## src/rtl/uart_tx_sched.sv

```systemverilog
// Byte scheduler feeding the UART TX: round-robin between a 16-bit ALU result
// (two bytes, LSB first) and an 8-bit register-file result, paced by tx_busy.
module uart_tx_sched #(
    parameter int DATA_W = 8
) (
    input  logic                clk,
    input  logic                rst,
    input  logic                alu_vld,
    input  logic [2*DATA_W-1:0] alu_data,
    output logic                alu_rdy,
    input  logic                rf_vld,
    input  logic [DATA_W-1:0]   rf_data,
    output logic                rf_rdy,
    input  logic                tx_busy,
    output logic                tx_data_valid,
    output logic [DATA_W-1:0]   tx_p_data,
    output logic                sched_busy
);

    typedef enum logic [1:0] {IDLE, LOAD, WAIT_HI, WAIT_LO} state_t;

    localparam logic GRANT_RF  = 1'b0;
    localparam logic GRANT_ALU = 1'b1;

    state_t              state, state_nxt;
    logic [2*DATA_W-1:0] hold;
    logic [1:0]          bytes_left;
    logic                last_grant;
    logic                grant_alu, grant_rf;

    // Grants are masked during reset so a request held across reset is not
    // acknowledged until reset is released.
    always_comb begin
        state_nxt = state;
        grant_alu = 1'b0;
        grant_rf  = 1'b0;
        case (state)
            IDLE: begin
                if (!rst) begin
                    grant_alu = alu_vld & (~rf_vld | (last_grant == GRANT_RF));
                    grant_rf  = rf_vld & ~grant_alu;
                    if (grant_alu | grant_rf)
                        state_nxt = LOAD;
                end
            end
            LOAD:    state_nxt = WAIT_HI;
            WAIT_HI: if (tx_busy) state_nxt = WAIT_LO;
            WAIT_LO: if (!tx_busy) state_nxt = (bytes_left == 2'd1) ? IDLE : LOAD;
            default: state_nxt = IDLE;
        endcase
    end

    always_ff @(posedge clk or posedge rst) begin
        if (rst) begin
            state      <= IDLE;
            sched_busy <= 1'b0;
            hold       <= '0;
            bytes_left <= 2'd0;
            last_grant <= GRANT_RF;
        end else begin
            state      <= state_nxt;
            sched_busy <= (state_nxt != IDLE);
            if (grant_alu) begin
                hold       <= alu_data;
                bytes_left <= 2'd2;
                last_grant <= GRANT_ALU;
            end else if (grant_rf) begin
                hold       <= {{DATA_W{1'b0}}, rf_data};
                bytes_left <= 2'd1;
                last_grant <= GRANT_RF;
            end else if (state == WAIT_LO && !tx_busy) begin
                bytes_left <= bytes_left - 2'd1;
                if (bytes_left != 2'd1)
                    hold <= hold >> DATA_W;
            end
        end
    end

    assign alu_rdy       = grant_alu;
    assign rf_rdy        = grant_rf;
    assign tx_data_valid = (state == LOAD);
    assign tx_p_data     = hold[DATA_W-1:0];

endmodule

```

## config.mk

```make
export PLATFORM = asap7
export DESIGN_NAME = uart_tx_sched
export DESIGN_NICKNAME = d
export VERILOG_FILES = /design/src/rtl/uart_tx_sched.sv
export SDC_FILE = /design/constraint.sdc
export NUM_CORES = 1
export LEC_CHECK = 0
export ABC_AREA = 1
export BUFFER_PORTS_ARGS = -buffer_cell BUFx4_ASAP7_75t_R
export CAP_MARGIN = 40
export CORE_AREA = 2.5 2.5 8 10.3
export CORNER = WC
export DETAILED_ROUTE_END_ITERATION = 8
export DIE_AREA = 0 0 10.5 12.8
export GPL_TIMING_DRIVEN = 0
export PLACE_DENSITY_LB_ADDON = 0.3
export SYNTH_ARGS = -nofsm -noshare
export SYNTH_HDL_FRONTEND = slang
export SYNTH_SLANG_ARGS = --single-unit
```

## constraint.sdc

```tcl
# times in ps, capacitances in fF
create_clock -name clk -period 695 [get_ports clk]
set_input_delay 104.25 -clock clk [delete_from_list [all_inputs] [get_ports clk]]
set_output_delay 104.25 -clock clk [all_outputs]
set_load 10 [all_outputs]
```

==> results of run 1 <==
-- routing by layer --
layer / part of all wire / up-vias / routed length (µm) / GRT usage
M1: - / 647 / - / -
M2: 0.33 / 829 / 151 / 0.08059
M3: 0.49 / 77 / 220 / 0.08625
M4: 0.11 / 22 / 49 / 0.02206
M5: 0.067 / 0 / 30 / 0.01967
M6: 0 / 0 / 0 / 0
M7: 0 / - / 0 / 0
-- power by group through the flow --
stage | Sequential [mW] | Clock [mW] | Combinational, mW
after floorplan | 0.0511 | 0 | 0.0909
after global placement | 0.0519 | 0 | 0.111
after detailed placement | 0.0521 | 0 | 0.112
after CTS | 0.0512 | 0.0164 | 0.112
after global routing | 0.0520 | 0.0171 | 0.117
final | 0.0512 | 0.0163 | 0.111
-- sequential cells by signal (all words and copies together), names as in the netlist --
name	flops
hold	16
bytes_left	2
state	2
last_grant	1
sched_busy	1
-- path summary, 6_finish.rpt --
kind,startpoint,end,cells past startpoint
setup / recovery,state[1],alu_rdy,6
hold / removal,rst,state[0],2
setup reg to reg,state[1],hold[0],8
hold reg to reg,hold[9],hold[9],1
max in group asynchronous,rst,hold[3],3
min in group clk,alu_data[10],hold[10],3
-- worst reg2reg max path, delay by kind of cell (launching register included) --
| family | cells | stage delay [ps] |
|---|---|---|
| buf+inv | 2 | 82 |
| flops | 1 | 129 |
| compound gates | 2 | 45 |
| simple gates | 4 | 147 |
-- metrics by stage --
stage | total power [mW] | util | hold slack [ps]
after CTS | 0.1795 | 0.7330 | 57.86
final | 0.1782 | 0.7397 | 41.72
after global routing | 0.1856 | 0.7397 | 39.18
after detailed placement | 0.1637 | 0.7235 | 87.46
after global placement | 0.1624 | 0.7235 | 87.34
after floorplan | 0.1421 | - | 84.30
-- logic make-up after synthesis --
kind of cell | after synthesis | synth area share
AO/OA/AOI/OAI | 48 | 0.2520
XOR/XNOR | 1 | 0.006914
buffers and inverters | 56 | 0.1458
flip-flops | 22 | 0.3595
other | 1 | 0.001886
AND/OR/NAND/NOR | 45 | 0.2338
-- placed cells by master, fill, tap and decap left out, types with 2 or more instances in the layout --
cell / Yosys / routed
AOI21x1_ASAP7_75t_R: 8 / 8
NAND3x1_ASAP7_75t_R: 17 / 17
OAI21x1_ASAP7_75t_R: 30 / 30
BUFx6f_ASAP7_75t_R: 3 / 3
INVx1_ASAP7_75t_R: 38 / 37
NAND2x1_ASAP7_75t_R: 10 / 10
INVx2_ASAP7_75t_R: 3 / 4
NAND2x2_ASAP7_75t_R: 2 / 2
OAI22x1_ASAP7_75t_R: 9 / 9
BUFx2_ASAP7_75t_R: 8 / 11
NOR2x1_ASAP7_75t_R: 11 / 11
BUFx4_ASAP7_75t_R: 0 / 40
BUFx12f_ASAP7_75t_R: 1 / 2
DFFASRHQNx1_ASAP7_75t_R: 22 / 22
TIEHIx1_ASAP7_75t_R: 1 / 22
BUFx3_ASAP7_75t_R: 2 / 2
-- area by class of cell --
class	count	share of cell area
tie	22	0.03155
timing repair buffer	41	0.1424
inverter	42	0.06358
multi-input combinational	94	0.3748
clock buffer	4	0.01291
tap	56	0.05354
sequential	22	0.2734
buffer	14	0.04780
==> reports/metrics.yaml, run 1 <==
total_power_density_per_cell_area_nw_per_um2: 5841
seqPwrFrac: 0.287
core_outline_area_um2: 41.23
synthMostInstantiatedCell: "INVx1_ASAP7_75t_R"
timing.setup.critical_path_class: "reg2out"
p_int_uw: 92.41
wire_per_inst_um: 1.529
floorplan.initialDensity: 0.5626
place_inst: 290
top_level_ports: 41
final_clock_skew_ps: 6.970
drc: 0
area.growth.synth_to_final_pct: 31.49
first_pass_iters: 2
timing.critical_path.buf_inv: 3
comb_power_share: 0.621
power.share.switching: 0.4794
final_report_setup_violation_count: 0
placed_area_um2: 29.83
outcome: "complete, no violations"
synth_cells: 173
dieHeight_um: 12.80
first_global_vias: 1613
multiInputGateArea_um2: 11.43
holdCritPathClass: "in2async"
critical_path_arrival_ps: 468
floorplan.die_area_um2: 134.4
fin_tns_setup_ps: 0
worst_setup_sp_type: "flop"
drtAntennaViolNets: 0
power_frac_clock: 0.091
timing.final.ws_setup_ps: 123.1
synth.yosys.warnings: 1
synth.top_cells.by_count: "INVx1_ASAP7_75t_R (38), OAI21x1_ASAP7_75t_R (30), DFFASRHQNx1_ASAP7_75t_R (22)"
post_route_cells_drive_above_1_share: 0.2971
synth_sequential_area_ratio: 0.3595
timing.fmax_ghz: 1.749
cts_htree_levels: 1
ctsResizeCount: 0
synthFlopType: "DFFASRHQNx1_ASAP7_75t_R"
switching_power_uw: 85.42
aggregate_routed_wire_length_um: 451
count_of_port_buffers_added_during_placement: 40
postLayoutCellArea_um2: 30.50
grt_start_max_net_pins: 24
nets: 269
end_kind: "primary output"
finalNonFillerCells: 295
grt.total_usage: 0.04282
ys_ff_latch: 22
clkTransAtPathRegs_ps: 59
cts_tree: "done"
synth_top_area_cell: "DFFASRHQNx1_ASAP7_75t_R"
cts_setup_buffers: 0
cts.hold.buffers_added: 0
dieWidth_um: 10.50
num_rows: 28
crit_family: "buffers and inverters"
final_max_slew_viol_count: 0
yosysUniqueCellTypes: 23
place.gp.congestion: 0.4923
average_footprint_of_a_synthesized_cell_um2: 0.1341
dr_total_vias: 1575
synth.cell_area_um2: 23.20
clk_path_buf_depth: 2
critPathSlowestCell: "DFFASRHQNx1_ASAP7_75t_R"
wire_length_of_the_first_global_routing_pass_um: 759
detailedPlace.worstSlack_ps: 61.56
critical_path_cell_list: "NAND2x1, NOR2x1, NAND2x2, INVx2, BUFx6f, BUFx4"
max_cap_violations: 0
hpwl_um: 387.1
n_antenna_cell: 0
netlist.area_leader.share: 0.3595
timing.slew.headroom: 0.3693
clk_root_buffer_cell: "BUFx2_ASAP7_75t_R"
avgViaCountPerCell: 5.339
cts-buffers-inserted: 3
cell_types_occupying_the_most_area_after_synthesis: "DFFASRHQNx1_ASAP7_75t_R (36%), OAI21x1_ASAP7_75t_R (15%), NAND3x1_ASAP7_75t_R (12%), INVx1_ASAP7_75t_R (7.2%), OAI22x1_ASAP7_75t_R (5.7%)"
grt_setup_unrepaired: "false"
first_drt_iteration_drcs: 15
timing.final.crit_period_ps: 571.9
timing.final.hold_violations: 0
clk_latency_ps: 72
static-leakage-power_nw: 344.0
async_reset_ff_frac: 1.000
gr-total-overflow: 0
ff2ff_setup_slack_ps: 265
crit_path_max_fanout: 10
filler_cell_count: 225
final-seq-area_um2: 8.340
tightestPinTransition_ps: 201.8
power.ir.vdd_worst_uv: 2870
critPathRequiredTime_ps: 591
final_worst_path_cycle_share: 0.8229
crit_path_max_incr_delay_ps: 129
cts.sinks: 22
No activity file was read; power rests on OpenSTA's default activity.
==> run 2: changes to the inputs <==
CORE_AREA = 2.5 2.5 8.5 11   (was 2.5 2.5 8 10.3)
DIE_AREA = 0 0 11 13.5   (was 0 0 10.5 12.8)
clock period = 460 ps   (was 695 ps; I/O delays follow)
==> run 2 against run 1 <==
Effect of this change: sequential share of layout area fell by 1.3 points; wire length up 5.5%; setup slack got worse by 100 ps; register-to-register slack lost 240 ps; critical endpoint is now rf_rdy; flip-flop and latch count is the same; via count is 1.9% higher; total power increased by 52%; global-route usage fell by 0.29 points; largest power group unchanged; combinational power rose by 59%; utilization shrank 7.4 points; hold slack worse by 16 ps; sequential power rose by 48%.
==> reports/metrics.yaml, run 2 (synthesized netlist as in run 1, its figures left out) <==
n_antenna_cell: 0  # unchanged
grt_start_max_net_pins: 18  # was 24
timing.final.crit_period_ps: 440.4
critical_path_arrival_ps: 371  # was 468 ps
clk_root_buffer_cell: "BUFx2_ASAP7_75t_R"  # unchanged
p_int_uw: 140.0  # was 92.41 µW
place_inst: 296  # was 290
critical_path_cell_list: "OAI21x1, BUFx6f, INVx4, BUFx12f, NOR2x2, BUFx6f"  # was NAND2x1, NOR2x1, NAND2x2, INVx2, BUFx6f, BUFx4
nets: 287  # was 269
first_global_vias: 1571  # was 1613
cts_htree_levels: 1  # unchanged
cts-buffers-inserted: 3  # unchanged
num_rows: 30  # was 28
timing.slew.headroom: 0.3508  # was 0.3693
cts.sinks: 22  # unchanged
outcome: "complete, no violations"  # unchanged
gr-total-overflow: 0  # unchanged
avgViaCountPerCell: 5.079  # was 5.339
static-leakage-power_nw: 382.0  # was 344.0 nW
timing.fmax_ghz: 2.271
commonest_non_fill_non_tap_cells_in_the_layout: "INVx1_ASAP7_75t_R (38), BUFx4_ASAP7_75t_R (38), OAI21x1_ASAP7_75t_R (30), BUFx2_ASAP7_75t_R (28)"  # was BUFx4_ASAP7_75t_R (40), INVx1_ASAP7_75t_R (37), OAI21x1_ASAP7_75t_R (30), DFFASRHQNx1_ASAP7_75t_R (22), TIEHIx1_ASAP7_75t_R (22)
tightestPinTransition_ps: 207.8  # was 201.8 ps
power_frac_clock: 0.067  # was 0.091
post-route-util: 0.6658  # was 0.7397
dieHeight_um: 13.50  # was 12.80 µm
timing.final.ws_setup_ps: 19.64  # was 123.1 ps
max_cap_violations: 0  # unchanged
holdCritPathClass: "in2reg"  # was in2async
finalNonFillerCells: 316  # was 295
wire_length_of_the_first_global_routing_pass_um: 766  # was 759 µm
final_report_setup_violation_count: 0  # unchanged
drtAntennaViolNets: 0  # unchanged
switching_power_uw: 131.0  # was 85.42 µW
aggregate_routed_wire_length_um: 476  # was 451 µm
clkTransAtPathRegs_ps: 55  # was 59 ps
power.share.switching: 0.4827  # was 0.4794
first_pass_iters: 3  # was 2
grt.total_usage: 0.03994  # was 0.04282
timing.setup.critical_path_class: "reg2out"  # unchanged
area.growth.synth_to_final_pct: 38.09  # was 31.49%
end_kind: "primary output"  # unchanged
timing.final.hold_violations: 0  # unchanged
largest_register_ffs: 16  # unchanged
crit_path_max_incr_delay_ps: 108  # was 129 ps
crit_path_max_fanout: 10  # unchanged
comb_power_share: 0.654  # was 0.621
cts_tree: "done"  # unchanged
total_power_density_per_cell_area_nw_per_um2: 8470  # was 5841 nW/µm²
first_drt_iteration_drcs: 22  # was 15
place.gp.congestion: 0.4731  # was 0.4923
top_regs: "hold x16, bytes_left x2, state x2"  # unchanged
critPathRequiredTime_ps: 391  # was 591 ps
drc: 0  # unchanged
grt_setup_unrepaired: "false"  # unchanged
clk_latency_ps: 71  # was 72 ps
clk_path_buf_depth: 2  # unchanged
crit_top_cell: "BUFx6f_ASAP7_75t_R"
wire_per_inst_um: 1.506  # was 1.529 µm
dr_total_vias: 1605  # was 1575
final_max_slew_viol_count: 0  # unchanged
cts.hold.buffers_added: 0  # unchanged
timing.reg2reg.worst_path_depth: 7  # was 8
largest-register: "hold"  # unchanged
final_clock_skew_ps: 6.420  # was 6.970 ps
detailedPlace.worstSlack_ps: 18.54  # was 61.56 ps
worst_setup_sp_type: "flop"  # unchanged
top_level_ports: 41  # unchanged
floorplan.die_area_um2: 148.5  # was 134.4 µm²
min_path_cells: 3
dieWidth_um: 11  # was 10.50 µm
count_of_port_buffers_added_during_placement: 40  # unchanged
power.ir.vdd_worst_uv: 1767  # was 2870 µV
seqPwrFrac: 0.279  # was 0.287
floorplan.initialDensity: 0.4821  # was 0.5626
critPathSlowestCell: "DFFASRHQNx1_ASAP7_75t_R"  # unchanged
hpwl_um: 403.5  # was 387.1 µm
core_outline_area_um2: 48.11  # was 41.23 µm²
final_worst_path_cycle_share: 0.9573
post_route_cells_drive_above_1_share: 0.3438  # was 0.2971
[run 2: cell types whose count changed in the layout (fill, tap and decap cells not counted), moves of 2 or more]
cell	change
BUFx6f_ASAP7_75t_R	+2
BUFx2_ASAP7_75t_R	+17
BUFx4_ASAP7_75t_R	-2
INVx2_ASAP7_75t_R	-2
[run 2: final cells by class]
cell class | instances | area, µm²
Tie cell | 22 | 0.9623
Clock buffer | 3 | 0.2187
Buffer | 13 | 1.312
Inverter | 42 | 1.983
Timing Repair Buffer | 60 | 5.905
Multi-Input combinational cell | 94 | 11.56
Fill cell | 273 | 16.08
Tap cell | 60 | 1.750
Sequential cell | 22 | 8.340
[run 2: path summary, 6_finish.rpt]
check | endpoint | start | slack, ps
max | rf_rdy | last_grant | 20
min | hold[15] | alu_data[15] | 25
max reg2reg | hold[0] | state[1] | 28
min reg2reg | hold[13] | hold[13] | 87
max in group asynchronous | hold[11] | rst | 333
min in group asynchronous | hold[3] | rst | 30
[run 2: what timing repair did]
action	CTS	global route
setup buffers	6	12
resized for setup	7	2
setup endpoints to repair	2	2
pin swaps	4	1
[run 2: power groups by stage]
| stage | clock [mW] | sequential, mW | combinational, mW |
|---|---|---|---|
| after detailed placement | 0 | 0.0787 | 0.169 |
| after global routing | 0.0194 | 0.0770 | 0.186 |
| final | 0.0182 | 0.0758 | 0.177 |
| after floorplan | 0 | 0.0772 | 0.138 |
| after global placement | 0 | 0.0784 | 0.168 |
| after CTS | 0.0186 | 0.0761 | 0.176 |
[run 2: layer usage]
| layer | part of all wire | vias up | global-route usage | wire length [µm] |
|---|---|---|---|---|
| M7 | 0 | - | 0 | 0 |
| M3 | 0.50 | 69 | 0.08354 | 238 |
| M1 | - | 681 | - | - |
| M4 | 0.088 | 26 | 0.01795 | 42 |
| M2 | 0.34 | 829 | 0.07285 | 162 |
| M6 | 0 | 0 | 0 | 0 |
| M5 | 0.069 | 0 | 0.02011 | 33 |
[run 2: metrics by stage]
stage               total power [mW]  area (µm²)  setup TNS, ps  hold slack, ps
floorplan                     0.2150       24.25              0           72.54
global placement              0.2463       30.08         -94.78           87.34
detailed placement            0.2482       30.37              0           87.08
CTS                           0.2705       31.11              0           23.78
global route                  0.2824       32.03              0           21.77
finish                        0.2713       32.03              0           25.46
[run 2: worst max-delay path, delay by kind of cell (launching register included)]
| family | cells | cell delay [ps] |
|---|---|---|
| buffers and inverters | 4 | 133 |
| AND/OR/NAND/NOR | 1 | 25 |
| flip-flops | 1 | 108 |
| AO/OA/AOI/OAI | 1 | 30 |
